The PDK used here is IHP SG13G2 with a modified .lib file: the timing, capacitance and power values were changed, while the .lef, .gds and wire RC files are unchanged. All results below are for the modified .lib, and differ from what the original PDK gives.

==> config.mk <==
export PLATFORM = ihp-sg13g2
export DESIGN_NAME = control_sequencer
export DESIGN_NICKNAME = d
export VERILOG_FILES = /design/src/rtl/control_sequencer_pkg.sv /design/src/rtl/control_sequencer_mem_wait_timer.sv /design/src/rtl/control_sequencer.sv
export SDC_FILE = /design/constraint.sdc
export NUM_CORES = 1
export LEC_CHECK = 0
export BUFFER_PORTS_ARGS = -buffer_cell sg13g2_buf_2
export CORE_MARGIN = 25
export CORE_UTILIZATION = 59
export CTS_CLUSTER_DIAMETER = 120
export DETAILED_ROUTE_END_ITERATION = 10
export GPL_TIMING_DRIVEN = 0
export LIB_FILES = /design/modified/sg13g2_stdcell_typ_1p20V_25C.lib
export PLACE_DENSITY = 0.92
export SYNTH_ARGS = -nofsm -noshare
export SYNTH_HDL_FRONTEND = slang
export SYNTH_SLANG_ARGS = --single-unit
export TNS_END_PERCENT = 10
==> constraint.sdc <==
create_clock -name clk -period 1.5 [get_ports clk]
set_input_delay 0 -clock clk [delete_from_list [all_inputs] [get_ports clk]]
set_output_delay 0 -clock clk [all_outputs]
set_load 0.05 [all_outputs]
==> src/rtl/control_sequencer_pkg.sv <==
// Shared encodings for the control sequencer:
// opcodes, FSM states, register/bus indices, ALU ops.
package control_sequencer_pkg;

  localparam logic [5:0] OP_NOP   = 6'd0;
  localparam logic [5:0] OP_LDAC  = 6'd1;
  localparam logic [5:0] OP_STAC  = 6'd2;
  localparam logic [5:0] OP_MVACR = 6'd3;
  localparam logic [5:0] OP_ADD   = 6'd4;
  localparam logic [5:0] OP_SUB   = 6'd5;
  localparam logic [5:0] OP_INAC  = 6'd6;
  localparam logic [5:0] OP_JUMP  = 6'd7;
  localparam logic [5:0] OP_JMPZ  = 6'd8;
  localparam logic [5:0] OP_HALT  = 6'd63;

  typedef enum logic [3:0] {
    S_FETCH0,
    S_FETCH1,
    S_FETCH2,
    S_FETCH3,
    S_DECODE,
    S_EXEC0,
    S_EXEC1,
    S_EXEC2,
    S_MEMRD,
    S_MEMWR,
    S_HALT
  } state_t;

  localparam logic [2:0] REG_AR = 3'd0;
  localparam logic [2:0] REG_PC = 3'd1;
  localparam logic [2:0] REG_AC = 3'd2;
  localparam logic [2:0] REG_R3 = 3'd3;

  // C-bus sources: register indices first, then DR and ALU result
  localparam logic [2:0] BUS_AR  = 3'd0;
  localparam logic [2:0] BUS_PC  = 3'd1;
  localparam logic [2:0] BUS_AC  = 3'd2;
  localparam logic [2:0] BUS_R3  = 3'd3;
  localparam logic [2:0] BUS_DR  = 3'd4;
  localparam logic [2:0] BUS_ALU = 3'd5;

  localparam logic [2:0] ALU_PASS = 3'd0;
  localparam logic [2:0] ALU_ADD  = 3'd1;
  localparam logic [2:0] ALU_SUB  = 3'd2;
  localparam logic [2:0] ALU_AND  = 3'd3;
  localparam logic [2:0] ALU_OR   = 3'd4;

  typedef struct packed {
    logic       ldir;
    logic       dr_read;
    logic       dr_we;
    logic       wr;
    logic [2:0] widx;
    logic       pc_inc;
    logic       ac_inc;
    logic [2:0] bus_sel;
    logic [2:0] alu_op;
    logic       mem_rd;
    logic       mem_wr;
    logic       halted;
    logic       fault;
  } ctrl_t;

endpackage

==> src/rtl/control_sequencer_mem_wait_timer.sv <==
// Counts consecutive RAM wait cycles; flags the
// last allowed one. MEM_TO = 0 never expires.
module mem_wait_timer #(
  parameter int MEM_TO = 15
) (
  input  logic clk,
  input  logic rst_n,
  input  logic clear,
  input  logic enable,
  output logic expired
);

  localparam int CW = (MEM_TO > 1) ? $clog2(MEM_TO) : 1;
  localparam logic [CW-1:0] LAST =
    CW'((MEM_TO > 0) ? MEM_TO - 1 : 0);

  logic [CW-1:0] count;

  always_ff @(posedge clk or negedge rst_n) begin
    if (!rst_n) begin
      count <= '0;
    end else if (clear) begin
      count <= '0;
    end else if (enable) begin
      count <= count + CW'(1);
    end
  end

  assign expired = (MEM_TO != 0) && enable &&
                   (count == LAST);

endmodule

==> src/rtl/control_sequencer.sv <==
// Fetch/decode/execute sequencer; emits one
// registered control word per clock.
module control_sequencer
  import control_sequencer_pkg::*;
#(
  parameter int OPW    = 6,
  parameter int NREG   = 8,
  parameter int MEM_TO = 15
) (
  input  logic            clk,
  input  logic            rst_n,
  input  logic [OPW-1:0]  ir_opcode,
  input  logic            z_flag,
  input  logic            mem_ready,
  output logic            ldir,
  output logic            dr_read,
  output logic            dr_we,
  output logic [NREG-1:0] reg_we,
  output logic            pc_inc,
  output logic            ac_inc,
  output logic [2:0]      bus_sel,
  output logic [2:0]      alu_op,
  output logic            mem_rd,
  output logic            mem_wr,
  output logic            halted,
  output logic            fault
);

  state_t     state;
  state_t     nxt;
  logic       primed;
  ctrl_t      cw;
  ctrl_t      cw_q;
  logic       waiting;
  logic       tmr_en;
  logic       tmr_exp;
  logic [5:0] op;

  assign op      = 6'(ir_opcode);
  assign waiting = (state == S_FETCH1) ||
                   (state == S_MEMRD) ||
                   (state == S_MEMWR);
  assign tmr_en  = waiting && !mem_ready;

  mem_wait_timer #(
    .MEM_TO (MEM_TO)
  ) u_timer (
    .clk     (clk),
    .rst_n   (rst_n),
    .clear   (!tmr_en),
    .enable  (tmr_en),
    .expired (tmr_exp)
  );

  always_ff @(posedge clk or negedge rst_n) begin
    if (!rst_n) begin
      state  <= S_FETCH0;
      primed <= 1'b0;
      cw_q   <= '0;
    end else begin
      state  <= nxt;
      primed <= 1'b1;
      cw_q   <= cw;
    end
  end

  // First edge after reset re-enters FETCH0 so its
  // strobes (held at 0 during reset) are issued.
  always_comb begin
    nxt = state;
    if (!primed) begin
      nxt = S_FETCH0;
    end else begin
      unique case (state)
        S_FETCH0: nxt = S_FETCH1;
        S_FETCH1: begin
          if (mem_ready)    nxt = S_FETCH2;
          else if (tmr_exp) nxt = S_HALT;
        end
        S_FETCH2: nxt = S_FETCH3;
        S_FETCH3: nxt = S_DECODE;
        S_DECODE: begin
          nxt = (op == OP_HALT) ? S_HALT : S_EXEC0;
        end
        S_EXEC0: begin
          case (op)
            OP_LDAC: nxt = S_MEMRD;
            OP_STAC: nxt = S_MEMWR;
            OP_JMPZ: nxt = z_flag ? S_EXEC1 : S_FETCH0;
            default: nxt = S_FETCH0;
          endcase
        end
        S_MEMRD: begin
          if (mem_ready)    nxt = S_EXEC1;
          else if (tmr_exp) nxt = S_HALT;
        end
        S_MEMWR: begin
          if (mem_ready)    nxt = S_FETCH0;
          else if (tmr_exp) nxt = S_HALT;
        end
        S_EXEC1: begin
          nxt = (op == OP_LDAC) ? S_EXEC2 : S_FETCH0;
        end
        S_EXEC2: nxt = S_FETCH0;
        S_HALT:  nxt = S_HALT;
        default: nxt = S_FETCH0;
      endcase
    end
  end

  always_comb begin
    cw       = '0;
    cw.fault = cw_q.fault | tmr_exp;
    unique case (nxt)
      S_FETCH0: begin
        cw.wr      = 1'b1;
        cw.widx    = REG_AR;
        cw.bus_sel = BUS_PC;
      end
      S_FETCH1: cw.mem_rd = 1'b1;
      S_FETCH2: begin
        cw.dr_read = 1'b1;
        cw.dr_we   = 1'b1;
        cw.pc_inc  = 1'b1;
      end
      S_FETCH3: cw.ldir = 1'b1;
      S_DECODE: cw.ldir = 1'b0;
      S_EXEC0: begin
        case (op)
          OP_LDAC: begin
            cw.wr      = 1'b1;
            cw.widx    = REG_AR;
            cw.bus_sel = BUS_PC;
          end
          OP_STAC: begin
            cw.dr_we   = 1'b1;
            cw.bus_sel = BUS_AC;
          end
          OP_MVACR: begin
            cw.wr      = 1'b1;
            cw.widx    = REG_R3;
            cw.bus_sel = BUS_AC;
          end
          OP_ADD, OP_SUB: begin
            cw.wr      = 1'b1;
            cw.widx    = REG_AC;
            cw.bus_sel = BUS_ALU;
            cw.alu_op  = (op == OP_ADD) ? ALU_ADD
                                        : ALU_SUB;
          end
          OP_INAC: cw.ac_inc = 1'b1;
          OP_JUMP: begin
            cw.wr      = 1'b1;
            cw.widx    = REG_PC;
            cw.bus_sel = BUS_DR;
          end
          default: cw.alu_op = ALU_PASS;
        endcase
      end
      S_MEMRD: cw.mem_rd = 1'b1;
      S_MEMWR: cw.mem_wr = 1'b1;
      S_EXEC1: begin
        if (op == OP_LDAC) begin
          cw.dr_read = 1'b1;
          cw.dr_we   = 1'b1;
          cw.pc_inc  = 1'b1;
        end else begin
          cw.wr      = 1'b1;
          cw.widx    = REG_PC;
          cw.bus_sel = BUS_DR;
        end
      end
      S_EXEC2: begin
        cw.wr      = 1'b1;
        cw.widx    = REG_AC;
        cw.bus_sel = BUS_DR;
      end
      S_HALT:  cw.halted = 1'b1;
      default: cw.halted = 1'b0;
    endcase
  end

  assign ldir    = cw_q.ldir;
  assign dr_read = cw_q.dr_read;
  assign dr_we   = cw_q.dr_we;
  assign reg_we  = cw_q.wr ? (NREG'(1) << cw_q.widx)
                           : '0;
  assign pc_inc  = cw_q.pc_inc;
  assign ac_inc  = cw_q.ac_inc;
  assign bus_sel = cw_q.bus_sel;
  assign alu_op  = cw_q.alu_op;
  assign mem_rd  = cw_q.mem_rd;
  assign mem_wr  = cw_q.mem_wr;
  assign halted  = cw_q.halted;
  assign fault   = cw_q.fault;

endmodule

==> ihp-sg13g2_excerpts/config.mk <==
# From ihp-sg13g2/config.mk (excerpt)
# The design's config.mk overrides what is set with ?=.
export DONT_USE_CELLS += \
sg13g2_lgcp_1 \
sg13g2_sighold \
sg13g2_slgcp_1 \
sg13g2_dfrbp_2
export CORE_MARGIN ?= 17.5
export PLACE_DENSITY ?= 0.65
export MIN_ROUTING_LAYER    ?= Metal2
export MAX_ROUTING_LAYER    ?= Metal5
==> ihp-sg13g2_excerpts/tech.lef <==
# From ihp-sg13g2/lef/sg13g2_tech.lef (excerpt)
LAYER Metal1
  TYPE ROUTING ;
  DIRECTION HORIZONTAL ;
  PITCH 0.42 ;
  WIDTH 0.16 ;
END Metal1
LAYER Metal2
  TYPE ROUTING ;
  DIRECTION VERTICAL ;
  PITCH 0.48 ;
  WIDTH 0.20 ;
END Metal2
LAYER Metal3
  TYPE ROUTING ;
  DIRECTION HORIZONTAL ;
  PITCH 0.42 ;
  WIDTH 0.20 ;
END Metal3
LAYER Metal4
  TYPE ROUTING ;
  DIRECTION VERTICAL ;
  PITCH 0.48 ;
  WIDTH 0.20 ;
END Metal4
LAYER Metal5
  TYPE ROUTING ;
  DIRECTION HORIZONTAL ;
  PITCH 0.42 ;
  WIDTH 0.20 ;
END Metal5
# From ihp-sg13g2/lef/sg13g2_stdcell.lef (excerpt)
SITE CoreSite
  CLASS CORE ;
  SIZE 0.48 BY 3.78 ;
END CoreSite
==> ihp-sg13g2_excerpts/setRC.tcl <==
# From ihp-sg13g2/setRC.tcl (excerpt)
# Resistance in kohm and capacitance in pF, per um of wire. Final timing uses extracted values instead.
set_layer_rc -layer Metal2 -resistance 2.53519E-03 -capacitance 1.69121E-04
set_layer_rc -layer Metal3 -resistance 1.54329E-03 -capacitance 1.82832E-04
set_layer_rc -layer Metal4 -resistance 6.31424E-04 -capacitance 1.66454E-04
set_layer_rc -layer Metal5 -resistance 6.84051E-04 -capacitance 8.57431E-05
set_wire_rc -signal -resistance 2.07259E-03 -capacitance 1.73072E-04
set_wire_rc -clock -resistance 2.48603E-03 -capacitance 1.44812E-04
==> ihp-sg13g2_excerpts/modified/cells.lib <==
/* modified .lib (not the original values) */
/* Excerpt of the modified library that the flow read. Cells: for some kinds of gate, the type with
   the most total area after synthesis (run 1). It also covers part of the worst setup path after
   layout (run 1). Delay tables are given for some arcs of that path, cut to the rows and columns
   near its slews and loads. Where several tables fit an arc's edges, the slowest sets its delay;
   tables that set no delay on this path are left out. The other tables are samples, cut to their
   first index points. Other cells, attributes and tables are omitted. */
/* /design/modified/sg13g2_stdcell_typ_1p20V_25C.lib (modified) */
library (sg13g2_stdcell_typ_1p20V_25C) {
  delay_model : table_lookup;
  capacitive_load_unit (1,pf);
  leakage_power_unit : "1pW";
  time_unit : "1ns";
  voltage_unit : "1V";
  input_threshold_pct_fall : 50;
  input_threshold_pct_rise : 50;
  nom_voltage : 1.2;
  output_threshold_pct_fall : 50;
  output_threshold_pct_rise : 50;
  slew_lower_threshold_pct_fall : 20;
  slew_lower_threshold_pct_rise : 20;
  slew_upper_threshold_pct_fall : 80;
  slew_upper_threshold_pct_rise : 80;
  power_lut_template (POWER_7x7ds1) {
    variable_1 : input_transition_time;
    variable_2 : total_output_net_capacitance;
  }
  lu_table_template (TIMING_DELAY_7x7ds1) {
    variable_1 : input_net_transition;
    variable_2 : total_output_net_capacitance;
  }
  power_lut_template (passive_POWER_7x1ds1) {
    variable_1 : input_transition_time;
  }
  cell (sg13g2_a221oi_1) {
    area : 14.5152;
    pin (Y) {
      direction : "output";
      function : "!((A1*A2)+(B1*B2)+C1)";
      max_capacitance : 0.3;
      timing () {
        related_pin : "B2";
        timing_sense : negative_unate;
        timing_type : combinational;
        when : "(A1 * !A2 * B1 * !C1)";
        cell_fall (TIMING_DELAY_7x7ds1) {
          index_1 ("0.174, 0.3294");
          index_2 ("0.001, 0.0234");
          values ( \
            "0.0652763, 0.139572", \
            "0.0840931, 0.174676" \
          );
        }
      }
    }
    pin (A1) {
      direction : "input";
      capacitance : 0.00252157;
    }
    pin (A2) {
      direction : "input";
      capacitance : 0.0025521;
    }
    pin (B1) {
      direction : "input";
      capacitance : 0.00248585;
    }
    pin (B2) {
      direction : "input";
      capacitance : 0.0025675;
    }
    pin (C1) {
      direction : "input";
      capacitance : 0.00242752;
    }
  }
  cell (sg13g2_a22oi_1) {
    area : 10.8486;
    cell_leakage_power : 187.468;
    pin (Y) {
      direction : "output";
      function : "!((A1*A2)+(B1*B2))";
      max_capacitance : 0.3;
    }
    pin (A1) {
      direction : "input";
      capacitance : 0.00263807;
    }
    pin (A2) {
      direction : "input";
      capacitance : 0.00263134;
    }
    pin (B1) {
      direction : "input";
      capacitance : 0.00258219;
    }
    pin (B2) {
      direction : "input";
      capacitance : 0.00256308;
    }
  }
  cell (sg13g2_and2_1) {
    area : 9.072;
    cell_leakage_power : 345.401;
    pin (X) {
      direction : "output";
      function : "(A*B)";
      max_capacitance : 0.3;
      timing () {
        related_pin : "A";
        timing_sense : positive_unate;
        timing_type : combinational;
        cell_rise (TIMING_DELAY_7x7ds1) {
          index_1 ("0.0186, 0.0966, 0.174");
          index_2 ("0.001, 0.0234");
          values ( \
            "0.0371266, 0.0756459", \
            "0.0551528, 0.0942172", \
            "0.0669822, 0.106509" \
          );
        }
      }
    }
    pin (A) {
      direction : "input";
      capacitance : 0.00277139;
    }
    pin (B) {
      direction : "input";
      capacitance : 0.00276437;
    }
  }
  cell (sg13g2_buf_1) {
    area : 7.2576;
    cell_leakage_power : 242.697;
    pin (X) {
      direction : "output";
      function : "A";
      max_capacitance : 0.3;
      internal_power () {
        related_pin : "A";
        rise_power (POWER_7x7ds1) {
          index_1 ("0.0186, 0.0966, 0.174");
          index_2 ("0.001, 0.0234, 0.039");
          values ( \
            "0.00445725, 0.00477705, 0.00476883", \
            "0.00424558, 0.00450771, 0.00456761", \
            "0.00427521, 0.0044675, 0.00447423" \
          );
        }
      }
    }
    pin (A) {
      direction : "input";
      capacitance : 0.00226339;
    }
  }
  cell (sg13g2_buf_8) {
    area : 23.5872;
    pin (X) {
      direction : "output";
      function : "A";
      max_capacitance : 2.4;
      timing () {
        related_pin : "A";
        timing_sense : positive_unate;
        timing_type : combinational;
        cell_fall (TIMING_DELAY_7x7ds1) {
          index_1 ("0.0186, 0.0966, 0.174");
          index_2 ("0.001, 0.1872");
          values ( \
            "0.0416069, 0.0848654", \
            "0.0661307, 0.110188", \
            "0.0824584, 0.127944" \
          );
        }
      }
    }
    pin (A) {
      direction : "input";
      capacitance : 0.00856578;
    }
  }
  cell (sg13g2_dfrbpq_1) {
    area : 48.9888;
    cell_leakage_power : 1337.55;
    pin (Q) {
      direction : "output";
      function : "IQ";
      max_capacitance : 0.3;
      timing () {
        related_pin : "CLK";
        timing_sense : non_unate;
        timing_type : rising_edge;
        cell_fall (TIMING_DELAY_7x7ds1) {
          index_1 ("0.0186, 0.0966");
          index_2 ("0.001, 0.0234");
          values ( \
            "0.118799, 0.161021", \
            "0.147758, 0.190077" \
          );
        }
      }
    }
    pin (CLK) {
      direction : "input";
      capacitance : 0.00324053;
      internal_power () {
        rise_power (passive_POWER_7x1ds1) {
          index_1 ("0.0186, 0.0966, 0.174");
          values ( \
            "0.0086165, 0.00831519, 0.00833578" \
          );
        }
      }
    }
    pin (D) {
      direction : "input";
      capacitance : 0.00166096;
    }
    pin (RESET_B) {
      direction : "input";
      capacitance : 0.00595139;
    }
    ff (IQ,IQN) {
      clear : "RESET_B'";
      clocked_on : "CLK";
      next_state : "D";
    }
  }
  cell (sg13g2_inv_1) {
    area : 5.4432;
    cell_leakage_power : 127.896;
    pin (Y) {
      direction : "output";
      function : "!(A)";
      max_capacitance : 0.3;
      timing () {
        related_pin : "A";
        timing_sense : negative_unate;
        timing_type : combinational;
        cell_rise (TIMING_DELAY_7x7ds1) {
          index_1 ("0.0186, 0.0966, 0.174");
          index_2 ("0.001, 0.0234, 0.039");
          values ( \
            "0.0129558, 0.053485, 0.0807263", \
            "0.025095, 0.0802488, 0.108575", \
            "0.0311594, 0.101449, 0.133079" \
          );
        }
      }
    }
    pin (A) {
      direction : "input";
      capacitance : 0.00263805;
    }
  }
  cell (sg13g2_mux2_1) {
    area : 18.144;
    cell_leakage_power : 408.923;
    pin (X) {
      direction : "output";
      function : "(!S*A0)+(S*A1)";
      max_capacitance : 0.3;
      timing () {
        related_pin : "A0";
        timing_sense : positive_unate;
        timing_type : combinational;
        cell_rise (TIMING_DELAY_7x7ds1) {
          index_1 ("0.0186, 0.0966");
          index_2 ("0.001, 0.0234");
          values ( \
            "0.0793178, 0.150218", \
            "0.114972, 0.186207" \
          );
        }
      }
    }
    pin (A0) {
      direction : "input";
      capacitance : 0.00347569;
    }
    pin (A1) {
      direction : "input";
      capacitance : 0.00360576;
    }
    pin (S) {
      direction : "input";
      capacitance : 0.00631289;
    }
  }
  cell (sg13g2_nand2_1) {
    area : 7.2576;
    cell_leakage_power : 166.553;
    pin (Y) {
      direction : "output";
      function : "!(A*B)";
      max_capacitance : 0.3;
    }
    pin (A) {
      direction : "input";
      capacitance : 0.00245304;
    }
    pin (B) {
      direction : "input";
      capacitance : 0.0025314;
    }
  }
  cell (sg13g2_nand2b_1) {
    area : 9.072;
    pin (Y) {
      direction : "output";
      function : "!(!A_N*B)";
      max_capacitance : 0.3;
      timing () {
        related_pin : "A_N";
        timing_sense : positive_unate;
        timing_type : combinational;
        cell_fall (TIMING_DELAY_7x7ds1) {
          index_1 ("0.0186, 0.0966, 0.174");
          index_2 ("0.001, 0.0234, 0.039");
          values ( \
            "0.0476142, 0.120601, 0.169301", \
            "0.0720922, 0.14553, 0.194347", \
            "0.0872784, 0.160942, 0.209761" \
          );
        }
      }
    }
    pin (A_N) {
      direction : "input";
      capacitance : 0.00190585;
    }
    pin (B) {
      direction : "input";
      capacitance : 0.00257156;
    }
  }
  cell (sg13g2_nor2_1) {
    area : 7.2576;
    cell_leakage_power : 164.189;
    pin (Y) {
      direction : "output";
      function : "!(A+B)";
      max_capacitance : 0.3;
      internal_power () {
        related_pin : "B";
        rise_power (POWER_7x7ds1) {
          index_1 ("0.0186, 0.0966, 0.174");
          index_2 ("0.001, 0.0234");
          values ( \
            "0.00167468, 0.00198792", \
            "0.00161214, 0.00179802", \
            "0.00172767, 0.00178143" \
          );
        }
      }
    }
    pin (A) {
      direction : "input";
      capacitance : 0.00279743;
    }
    pin (B) {
      direction : "input";
      capacitance : 0.00268554;
    }
  }
  cell (sg13g2_nor4_1) {
    area : 10.8864;
    pin (Y) {
      direction : "output";
      function : "!(A+B+C+D)";
      max_capacitance : 0.3;
      timing () {
        related_pin : "D";
        timing_sense : negative_unate;
        timing_type : combinational;
        cell_rise (TIMING_DELAY_7x7ds1) {
          index_1 ("0.0186, 0.0966, 0.174");
          index_2 ("0.001, 0.0234");
          values ( \
            "0.0520362, 0.248699", \
            "0.0698905, 0.267297", \
            "0.083758, 0.287081" \
          );
        }
      }
    }
    pin (A) {
      direction : "input";
      capacitance : 0.00274781;
    }
    pin (B) {
      direction : "input";
      capacitance : 0.00276276;
    }
    pin (C) {
      direction : "input";
      capacitance : 0.00273454;
    }
    pin (D) {
      direction : "input";
      capacitance : 0.00260598;
    }
  }
  cell (sg13g2_o21ai_1) {
    area : 9.072;
    cell_leakage_power : 265.944;
    pin (Y) {
      direction : "output";
      function : "!((A1+A2)*B1)";
      max_capacitance : 0.3;
      timing () {
        related_pin : "A1";
        timing_sense : negative_unate;
        timing_type : combinational;
        cell_rise (TIMING_DELAY_7x7ds1) {
          index_1 ("0.0186, 0.0966, 0.174");
          index_2 ("0.001, 0.0234");
          values ( \
            "0.0421101, 0.140885", \
            "0.0600694, 0.1613", \
            "0.0717469, 0.178772" \
          );
        }
      }
    }
    pin (A1) {
      direction : "input";
      capacitance : 0.00323669;
    }
    pin (A2) {
      direction : "input";
      capacitance : 0.00320698;
    }
    pin (B1) {
      direction : "input";
      capacitance : 0.00308124;
    }
  }
  cell (sg13g2_or4_2) {
    area : 16.3296;
    cell_leakage_power : 476.238;
    pin (X) {
      direction : "output";
      function : "(A+B+C+D)";
      max_capacitance : 0.6;
      timing () {
        related_pin : "A";
        timing_sense : positive_unate;
        timing_type : combinational;
        cell_rise (TIMING_DELAY_7x7ds1) {
          index_1 ("0.0186, 0.0966, 0.174");
          index_2 ("0.001, 0.0468, 0.078");
          values ( \
            "0.0691663, 0.13647, 0.175947", \
            "0.109558, 0.177084, 0.216528", \
            "0.138962, 0.208091, 0.247279" \
          );
        }
      }
    }
    pin (A) {
      direction : "input";
      capacitance : 0.00223409;
    }
    pin (B) {
      direction : "input";
      capacitance : 0.00217076;
    }
    pin (C) {
      direction : "input";
      capacitance : 0.00214324;
    }
    pin (D) {
      direction : "input";
      capacitance : 0.00206891;
    }
  }
  cell (sg13g2_tiehi) {
    area : 7.2576;
    cell_leakage_power : 90.5831;
    pin (L_HI) {
      direction : "output";
      function : "1";
    }
  }
  cell (sg13g2_xor2_1) {
    area : 14.5152;
    cell_leakage_power : 343.76;
    pin (X) {
      direction : "output";
      function : "(A^B)";
      max_capacitance : 0.3;
      timing () {
        related_pin : "A";
        timing_sense : non_unate;
        timing_type : combinational;
        cell_rise (TIMING_DELAY_7x7ds1) {
          index_1 ("0.0186, 0.0966, 0.174");
          index_2 ("0.001, 0.0234, 0.039");
          values ( \
            "0.0352357, 0.1144, 0.16862", \
            "0.0524038, 0.13426, 0.188656", \
            "0.06291, 0.150978, 0.205829" \
          );
        }
      }
    }
    pin (A) {
      direction : "input";
      capacitance : 0.00718159;
    }
    pin (B) {
      direction : "input";
      capacitance : 0.00641951;
    }
  }
}
The following results are with the modified .lib, not the original.
* Use of the excerpt's cells after synthesis (run 1)
Instances and area:
- dfrbpq_1 | number 25, total area 1224.7 µm²
- buf_1 | number 13, total area 94.3 µm²
- nor2_1 | number 13, total area 94.3 µm²
- nor4_1 | number 7, total area 76.2 µm²
- nand2_1 | number 9, total area 65.3 µm²
- a22oi_1 | number 6, total area 65.1 µm²
- and2_1 | number 7, total area 63.5 µm²
- nand2b_1 | number 7, total area 63.5 µm²
- a221oi_1 | number 4, total area 58.1 µm²
- o21ai_1 | number 6, total area 54.4 µm²
- mux2_1 | number 2, total area 36.3 µm²
- xor2_1 | number 2, total area 29.0 µm²
- inv_1 | number 5, total area 27.2 µm²
- buf_8 | number 1, total area 23.6 µm²
- or4_2 | number 1, total area 16.3 µm²
- tiehi | number 1, total area 7.3 µm²
- types not in the excerpt (15) | number 50, total area 537.1 µm²
- total | number 159, total area 2536.3 µm²

* Worst setup path after layout (run 1), arc by arc
Extracted parasitics: loads include the wires, and delays are computed at the effective capacitance, not at the whole load.
Start of the path: path kind reg2reg, launch clock arrival 0.1309 ns
Arcs:
- dfrbpq_1 | timing arc CLK -> Q, edge in and out rise -> fall, wire delay to the input 0.0000 ns, input transition 0.0526 ns, output load 0.0096 pF, arc delay 0.1477 ns
- buf_8 | timing arc A -> X, edge in and out fall -> fall, wire delay to the input 0.0001 ns, input transition 0.0295 ns, output load 0.0098 pF, arc delay 0.0471 ns
- buf_1 | timing arc A -> X, edge in and out fall -> fall, wire delay to the input 0.0001 ns, input transition 0.0130 ns, output load 0.0392 pF, arc delay 0.0924 ns
- nand2b_1 | timing arc A_N -> Y, edge in and out fall -> fall, wire delay to the input 0.0007 ns, input transition 0.0832 ns, output load 0.0109 pF, arc delay 0.1002 ns
- nor4_1 | timing arc D -> Y, edge in and out fall -> rise, wire delay to the input 0.0001 ns, input transition 0.0605 ns, output load 0.0156 pF, arc delay 0.1901 ns
- a221oi_1 | timing arc B2 -> Y, edge in and out rise -> fall, wire delay to the input 0.0002 ns, input transition 0.2256 ns, output load 0.0045 pF, arc delay 0.0841 ns
- buf_4 | timing arc A -> X, edge in and out fall -> fall, wire delay to the input 0.0000 ns, input transition 0.0686 ns, output load 0.0295 pF, arc delay 0.0700 ns
- a221oi_1 | timing arc B2 -> Y, edge in and out fall -> rise, wire delay to the input 0.0005 ns, input transition 0.0246 ns, output load 0.0189 pF, arc delay 0.1746 ns
- nand2_2 | timing arc B -> Y, edge in and out rise -> fall, wire delay to the input 0.0003 ns, input transition 0.1893 ns, output load 0.0130 pF, arc delay 0.0818 ns
- nor4_1 | timing arc D -> Y, edge in and out fall -> rise, wire delay to the input 0.0000 ns, input transition 0.0508 ns, output load 0.0035 pF, arc delay 0.0812 ns
End of the path: data arrival time 1.2020 ns, data required time 1.5243 ns, setup slack 0.3223 ns

The following results are with the modified .lib, not the original.
==> summary.txt, run 1 <==
Power
  • Pwr per Cell Area: 381.0 nW/µm²
  • Max IR drop VDD: 1773 µV
  • Leakage: 141.4 nW

Clocking
  • Total CTS buffers: 5
  • CTS tree: done
  • Clock Latency Late Sink: 0.13 ns
  • Clk root buf: buf_2
  • Clock transition at the registers of the reported paths: 0.05 ns
  • Maximum clock insertion buffer count: 2
  • H-tree lvl count: 2
  • Clock tree sinks: 25

Finish
  • Finished Core Util: 76.48%
  • ANT cells: 0
  • Fraction of layout cells with a size suffix above 1: 19.62%
  • Nets@finish: 218
  • Final instance area: 2997 µm²
  • Post-Layout Cell Count: 209
  • P&R area growth vs syn: 18.17%

STA
  • WHS: 0.05291 ns
  • Max Slew Vio Count: 0
  • Final setup vio count: 0
  • Crit share post-route: 78.51%
  • Hold Vio Cnt, Final: 0
  • RSZ-0062 raised after global routing: no
  • Fmax: 0.8491 GHz
  • Max-fanout violation count: 0
  • Total Neg Setup Slack: 0 ns
  • Slew HR: 91.00%
  • Worst slew pin tran: 0.2255 ns
  • Minimum clock period: 1.178 ns
  • Layout Skew: 0.005354 ns

Global route
  • Largest net degree at the start of global routing: 9
  • GRT Overall Usage: 5.434%
  • Most Crowded Layer GR: Metal2
  • Metal3 Use GR: 8.379%
  • Gr ovfl total: 0
  • Vias in the first global route: 1,346
  • Initial antenna violation count: 0
  • Metal4 usage in global routing: 0.3049%
  • First-pass GRT wire length: 8.402 mm
  • Metal2 Use GR: 13.69%

Job
  • Max_cap viols: 0

Worst setup path
  • Worst EP required: 1.52 ns
  • Cell family with the largest share of critical-path delay: simple AND/OR/NAND/NOR gates
  • CP Cell Sequence: buf_8, buf_1, nand2b_1, nor4_1, a221oi_1, buf_4, a221oi_1, nand2_2, nor4_1
  • Crit path launch type: flop
  • Bufs and invs on worst path: 3
  • Slowest cell on the critical path: nor4_1
  • Reg2Reg Launch Point: state[1]
  • Crit Path Class: reg -> reg
  • Reg2reg path depth: 9
  • WP data arrival: 1.20 ns
  • Worst setup EP type: flop
  • CP max stage delay: 0.19 ns
  • Reg2reg end: alu_op[0]
  • R2r setup slk: 0.32 ns
  • Worst-path fanout max: 8

Yosys
  • Cell Area, Synth: 2537 µm²
  • Largest area contributor in the netlist: dfrbpq_1
  • Synth Instances: 159
  • Avg Inst Size Synth: 15.95 µm²
  • Warnings, synthesis: 1
  • Most frequent cells after synthesis: 25 x dfrbpq_1, 13 x buf_1, 13 x nor2_1
  • Largest cells by area after synthesis: dfrbpq_1 48%, buf_1 3.7%, nor2_1 3.7%
  • Primary FF master, synth: dfrbpq_1
  • Flops & latches, synth: 25
  • Sequential share of the synthesized area: 48.29%
  • Most frequent cell after synthesis: dfrbpq_1
  • Yosys top cell area share: 48.29%
  • Yosys cell types: 31

Routing
  • DR vias: 1,421
  • Vias per std cell: 6.799
  • Final ANT Viol Nets: 0
  • Drt first pass iters: 4
  • Avg WL per Cell: 24.90 µm
  • DRC viols: 0
  • Final WL: 5.205 mm
  • 1st-iter DRT viols: 225

Floorplan
  • Tap cells: 0
  • Initial Util: 64.72%
  • Num rows: 16
  • # IOs: 33
  • DIE WIDTH: 115.6 µm
  • Die height: 115.6 µm
  • Core ar.: 3919 µm²
  • Area of the die: 13,360 µm²

Place
  • Placed inst area: 2876 µm²
  • Placed Cells: 199
  • IO buf count: 27
  • DP Wirelength: 4.149 mm
  • GP Congestion: 0.5234

Hold path
  • WHS Endpoint: fault
  • WHS Path Cells: 3
  • Min-delay worst type: in -> reg
  • Hold path start: mem_ready

Outcome
  • Outcome: finished, final reports clean
==> cells in the final DEF (no fill, tap or decap), types with 6 or more instances in the layout <==
cell,synthesis,final
nor3_1,9,9
and2_1,7,7
buf_1,13,22
nor2_1,13,13
a21oi_1,7,7
nor2b_1,6,6
a22oi_1,6,6
nand2b_1,7,7
nand2_1,9,9
buf_2,0,32
dfrbpq_1,25,25
o21ai_1,6,6
nor4_1,7,7
==> registers in the layout, summed over array words and instances (netlist names), 2 cells and up <==
register / cells
bus_sel: 3
cw_q: 3
u_timer.count: 4
alu_op: 2
state: 4
==> final cells by class <==
type,count,area (µm²)
sequential,25,1225
multi-input combinational,112,1138
fill,173,921.7
timing repair buffer,38,342.9
buffer,15,132.5
clock buffer,8,88.91
tie,6,43.55
inverter,5,27.22
==> tightest hold or removal path, delay by kind of cell <==
kind	cells	cell delay, ns
buffers and inverters	1	0.06
and+or+nand+nor	1	0.04
AOI/OAI and AO/OA	1	0.07
==> routing by layer <==
layer,up-vias,wire (µm)
Metal5,-,0
Metal4,0,503
Metal3,114,2378
Metal2,635,2324
Metal1,672,-
==> where the power goes <==
part / switching (W) / total [W] / internal, W
sequential: 0.00000998 / 0.000728 / 0.000718
combinational: 0.000111 / 0.000159 / 0.0000475
clock: 0.000147 / 0.000255 / 0.000109
total: 0.000267 / 0.00114 / 0.000874
==> worst max-delay path by stage <==
stage,startpoint,to,depth (start not counted)
after global routing,state[1],alu_op[0],8
after detailed placement,state[1],alu_op[0],9
after floorplan,state[0],ac_inc,7
final,state[1],alu_op[0],9
after global placement,state[0],ac_inc,7
after CTS,state[1],alu_op[0],9
==> cell families (layout without fill, tap and decap cells) <==
logic type                Yosys count  after routing  synth area share (%)
AOI/OAI and AO/OA                  27             27                 11.51
xor gates and xnor gates            3              3                 1.717
buffers and inverters              20             66                 6.295
DFF                                25             25                 48.29
muxes                               2              2                 1.431
other                               2              6                0.5723
and+or+nand+nor                    80             80                 30.19
==> metrics by stage <==
stage	total power (W)	setup WS, ns
global placement	0.0008772	0.4841
CTS	0.001146	0.3489
global route	0.001187	0.1989
finish	0.001142	0.3223
detailed placement	0.0008902	0.3728
floorplan	0.0008347	0.5986
==> repair_timing <==
action / in CTS / in global routing
setup buffers: 0 / 0
hold buffers: 2 / 0
gates resized for setup: 0 / 0
hold endpoints to repair: 3 / 0
Power figures use the tool's default switching activity.
==> inputs of run 2 (changes only) <==
- CORE_UTILIZATION: 59 -> 54
- PLACE_DENSITY: 0.92 -> 0.85
- clock period: 1.5 -> 1.2 ns (I/O delays scaled with it)
The following results are with the modified .lib, not the original.
==> run 2 against run 1 <==
- non-clock buffer count up 3
- first-iteration DRC count down 28%
- die area up 5.2%
- combinational power up 26%
- design area up 1.2%
- global-route usage down 0.079 points
- setup slack worse by 0.24 ns
- cell count up 1.4%
- clock-buffer cell count unchanged
- clock skew up 0.0056 ns
- utilization down 6.8 points
==> summary.txt, run 2 (same netlist as run 1, synthesis figures left out) <==
Worst setup path
  • Reg2reg end: ac_inc
  • Crit path launch type: flop
  • Worst EP required: 1.23 ns
  • Slowest cell on the critical path: a221oi_1
  • CP max stage delay: 0.17 ns
  • Crit Path Class: reg -> reg
  • Reg2reg path depth: 9
  • Worst-path fanout max: 8
  • Reg2Reg Launch Point: state[1]
  • R2r setup slk: 0.09 ns
  • CP Cell Sequence: buf_8, buf_1, nand2b_1, nor4_2, a221oi_1, buf_4, a221oi_1, nand2_2, nor4_1
  • WP data arrival: 1.14 ns
  • Worst setup EP type: flop
  • Most frequent CP cell: a221oi_1
  • Cell family with the largest share of critical-path delay: simple AND/OR/NAND/NOR gates
  • Bufs and invs on worst path: 3

Finish
  • Fillers: 211
  • Multi-input gate area: 1149 µm²
  • Most common cell after layout, fill and taps aside: buf_2
  • Fraction of layout cells with a size suffix above 1: 20.28%
  • Registers with the most flip-flops: state x4, u_timer.count x4
  • Finished Core Util: 69.71%
  • FF+latch area: 1225 µm²
  • P&R area growth vs syn: 19.53%
  • ANT cells: 0
  • Nets@finish: 221
  • Most frequent cells in the layout: 33 x buf_2, 25 x dfrbpq_1, 24 x buf_1, 13 x nor2_1

STA
  • Hold Vio Cnt, Final: 0
  • Worst slew pin tran: 0.1950 ns
  • Max-fanout violation count: 0
  • Fmax: 0.8970 GHz
  • Max Slew Vio Count: 0
  • RSZ-0062 raised after global routing: yes
  • WHS: 0.03588 ns
  • Post-route setup slack: 0.08512 ns
  • Crit share post-route: 92.91%
  • Layout Skew: 0.01099 ns
  • Minimum clock period: 1.115 ns
  • Final setup vio count: 0
  • Slew HR: 92.22%

Routing
  • Vias per std cell: 6.425
  • Final ANT Viol Nets: 0
  • Avg WL per Cell: 24.99 µm
  • DRC viols: 0
  • DR vias: 1,362
  • 1st-iter DRT viols: 163
  • Drt first pass iters: 4
  • Final WL: 5.297 mm

Floorplan
  • Die height: 118.5 µm
  • Num rows: 17
  • Tap cells: 0
  • Core ar.: 4349 µm²
  • # IOs: 33
  • DIE WIDTH: 118.5 µm
  • Initial Util: 58.32%
  • Area of the die: 14,050 µm²

Global route
  • First-pass GRT wire length: 8.380 mm
  • Initial antenna violation count: 0
  • Gr ovfl total: 0
  • Vias in the first global route: 1,349
  • GRT Overall Usage: 5.355%
  • Largest net degree at the start of global routing: 9

Hold path
  • Hold path start: mem_ready
  • Min-delay worst type: in -> reg
  • WHS Path Cells: 3
  • WHS Endpoint: u_timer.count[0]

Clocking
  • Maximum clock insertion buffer count: 2
  • H-tree lvl count: 2
  • Total CTS buffers: 5
  • CTS tree: done
  • Clk root buf: buf_2
  • Clock transition at the registers of the reported paths: 0.06 ns
  • Clock Latency Late Sink: 0.14 ns
  • Clock tree sinks: 25

Place
  • DP Wirelength: 4.197 mm
  • IO buf count: 27
  • Post-place setup slack: 0.07223 ns
  • GP Congestion: 0.5253

Power
  • Power, Total: 0.001439 W
  • Max IR drop VDD: 2944 µV
  • Pwr per Cell Area: 474.5 nW/µm²
  • Leakage: 179.5 nW

Outcome
  • Outcome: finished, final reports clean

Job
  • Max_cap viols: 0
-- run 2: timing repair --
action                     in CTS  in global routing
setup endpoints to repair       0                  9
setup buffers                   0                  3
resized for setup               0                  1
hold endpoints to repair        3                  0
hold buffers                    2                  0
-- run 2: worst register-to-register path, stage by stage (launching register included) --
cell and delay, ns:
dfrbpq_1 0.15, buf_8 0.05, buf_1 0.08, nand2b_1 0.12
nor4_2 0.13, a221oi_1 0.07, buf_4 0.07, a221oi_1 0.17
nand2_2 0.08, nor4_1 0.08
-- run 2: worst max-delay path by stage --
| stage | start | to | slack, ns | cells after the start |
|---|---|---|---|---|
| detailed placement | state[1] | alu_op[1] | 0.07 | 9 |
| global placement | state[0] | dr_we | 0.18 | 7 |
| global route | state[1] | ac_inc | -0.02 | 9 |
| floorplan | state[0] | ac_inc | 0.30 | 7 |
| finish | state[1] | ac_inc | 0.09 | 9 |
| CTS | state[1] | alu_op[1] | 0.05 | 9 |
-- run 2: where the power goes --
group          internal, W  switching [W]
registers         0.000897      0.0000133
clock network     0.000136       0.000192
logic            0.0000609       0.000139
total              0.00109       0.000344
-- run 2: cell type report --
| cell class | instances | share of cell area (%) |
|---|---|---|
| inverter | 5 | 0.8977 |
| multi-input combinational | 112 | 37.88 |
| buffer | 15 | 4.369 |
| sequential | 25 | 40.40 |
| tie | 6 | 1.436 |
| timing repair buffer | 41 | 12.09 |
| clock buffer | 8 | 2.932 |
-- run 2: routing by layer --
| layer | routed length (µm) | vias to the layer above | GRT usage, % |
|---|---|---|---|
| Metal5 | 0 | - | 0 |
| Metal4 | 355 | 0 | 0.3340 |
| Metal1 | - | 676 | - |
| Metal2 | 2758 | 619 | 14.36 |
| Metal3 | 2183 | 67 | 7.578 |
-- run 2: metrics by stage --
step                      area [µm²]  setup TNS (ns)  cells
after global placement          2811               0    190
after detailed placement        2876               0    199
after CTS                       2997               0    209
after global routing            3032        -0.02517    212
final                           3032               0    212
after floorplan                 2566               0    163
==> inputs of run 3 (changes only) <==
- SETUP_SLACK_MARGIN: unset -> 0.3
The following results are with the modified .lib, not the original.
==> run 3 against run 2 <==
- largest power group unchanged
- power grew 1.6%
- critical path type unchanged
- non-clock buffer count grew 15
- utilization grew 5.9 points
- largest cell class unchanged
==> summary.txt, run 3 (same netlist as run 1, synthesis figures left out) <==
STA
  • Max Slew Vio Count: 0
  • Total Neg Setup Slack: 0 ns
  • Minimum clock period: 1.046 ns
  • Slew HR: 92.49%
  • Worst slew pin tran: 0.1883 ns
  • Fmax: 0.9565 GHz
  • Hold Vio Cnt, Final: 0
  • RSZ-0062 raised after global routing: yes
  • Final setup vio count: 0
  • Crit share post-route: 87.13%
  • Layout Skew: 0.005353 ns
  • Max-fanout violation count: 0

Worst setup path
  • CP startpoint: state[1]
  • Worst-path fanout max: 4
  • CP Cell Sequence: buf_8, buf_16, nand2b_2, buf_2, buf_2, nor4_2, a221oi_1, nand4_1, mux2_1, a22oi_1
  • Crit path launch type: flop
  • Worst setup EP type: flop
  • Crit path to: cw_q[15]
  • CP max stage delay: 0.18 ns
  • Worst EP required: 1.24 ns
  • Reg2reg end: cw_q[15]
  • Crit Path Class: reg -> reg
  • Reg2Reg Launch Point: state[1]
  • Most frequent CP cell: buf_2
  • R2r setup slk: 0.15 ns
  • WP data arrival: 1.08 ns
  • Reg2reg path depth: 10
  • Slowest cell on the critical path: mux2_1

Finish
  • Most common cell after layout, fill and taps aside: buf_2
  • Nets@finish: 236
  • P&R area growth vs syn: 29.61%
  • Most frequent cells in the layout: 37 x buf_2, 31 x buf_1, 22 x dfrbpq_1, 13 x nor2_1, 9 x nand2_1
  • Fraction of layout cells with a size suffix above 1: 27.31%
  • Registers with the most flip-flops: state x4, u_timer.count x4
  • Post-Layout Cell Count: 227
  • ANT cells: 0

Routing
  • 1st-iter DRT viols: 157
  • DR vias: 1,433
  • DRC viols: 0
  • Drt first pass iters: 4
  • Final ANT Viol Nets: 0
  • Final WL: 5.872 mm
  • Avg WL per Cell: 25.87 µm
  • Vias per std cell: 6.313

Clocking
  • CTS tree: done
  • Clock Latency Late Sink: 0.13 ns
  • H-tree lvl count: 2
  • Clk root buf: buf_2
  • Clock transition at the registers of the reported paths: 0.05 ns
  • Total CTS buffers: 5
  • Clock tree sinks: 25
  • Maximum clock insertion buffer count: 2

Place
  • GP Congestion: 0.5180
  • IO buf count: 27
  • DP Wirelength: 4.104 mm
  • Placed Cells: 199

Global route
  • Gr ovfl total: 0
  • First-pass GRT wire length: 9.000 mm
  • GRT Overall Usage: 5.719%
  • Vias in the first global route: 1,429
  • Initial antenna violation count: 0
  • Largest net degree at the start of global routing: 9

Outcome
  • Outcome: finished, final reports clean

Hold path
  • Min-delay worst type: in -> reg

Floorplan
  • Initial Util: 58.32%
  • Area of the die: 14,050 µm²
  • Core ar.: 4349 µm²
  • Tap cells: 0
  • Num rows: 17
  • # IOs: 33
  • Die height: 118.5 µm
  • DIE WIDTH: 118.5 µm

Power
  • Max IR drop VDD: 2078 µV
  • Leakage: 168.2 nW
  • Pwr per Cell Area: 444.7 nW/µm²

Job
  • Max_cap viols: 0
## run 3: cell types whose count changed in the layout (fill, tap and decap cells not counted), moves of 2 or more
cell      before  now
dfrbpq_1      25   22
nor4_1         6    1
nor3_2         0    2
buf_1         24   31
nor3_1         9    7
buf_4          4    7
buf_2         33   37
nor4_2         2    7
dfrbpq_2       0    3
## run 3: layout make-up
class                           count  area [µm²]
Tie cell                            6       43.55
Multi-Input combinational cell    112        1223
Clock buffer                        8       88.91
Buffer                             15       132.5
Sequential cell                    25        1230
Timing Repair Buffer               56       542.5
Fill cell                         182        1061
Inverter                            5       27.22
## run 3: repair_timing
| item | CTS | global route |
|---|---|---|
| setup buffers | 14 | 4 |
| hold endpoints to repair | 3 | 0 |
| hold buffers | 2 | 0 |
| endpoints found under the setup margin | 16 | 17 |
| resized for setup | 11 | 10 |
| pin swaps | 7 | 6 |
## run 3: power breakdown
part	total (W)	switching [W]	internal, W
Clock	0.000324	0.000188	0.000136
Sequential	0.000912	0.0000129	0.000899
Combinational	0.000226	0.000151	0.0000756
Total	0.00146	0.000351	0.00111
## run 3: worst max-delay path: cells and delay by family (launching register included)
family / cells / cell delay (ns)
AO/OA/AOI/OAI: 2 / 0.17
flip-flops: 1 / 0.15
AND/OR/NAND/NOR: 3 / 0.25
multiplexers: 1 / 0.18
buffers and inverters: 4 / 0.20
## run 3: worst min path at each step
stage / from / to / slack [ns] / cells past startpoint
final: mem_ready / fault / 0.05 / 3
after global placement: ir_opcode[0] / alu_op[0] / 0.13 / 2
after floorplan: ir_opcode[1] / alu_op[0] / 0.04 / 1
after global routing: mem_ready / fault / 0.05 / 3
after detailed placement: ir_opcode[1] / alu_op[1] / 0.10 / 2
after CTS: ir_opcode[0] / alu_op[1] / 0.04 / 3
## run 3: layer usage
metal | wire [µm] | GRT usage (%) | share of wire [%] | up-vias
Metal1 | - | - | - | 710
Metal3 | 2417 | 7.911 | 41 | 75
Metal5 | 0 | 0 | 0 | -
Metal4 | 434 | 0.4676 | 7.4 | 0
Metal2 | 3021 | 15.46 | 51 | 648
## run 3: through the flow
step	util [%]	setup WS [ns]	total power, W	instance area [µm²]	hold WS, ns
after global placement	64.87	0.2340	0.001098	2821	0.1275
after CTS	73.88	0.2206	0.001450	3213	0.04313
after floorplan	-	0.3442	0.001044	2576	0.04477
final	75.59	0.1545	0.001462	3288	0.05467
after detailed placement	66.37	0.1036	0.001113	2887	0.1022
after global routing	75.59	0.1024	0.001521	3288	0.05342
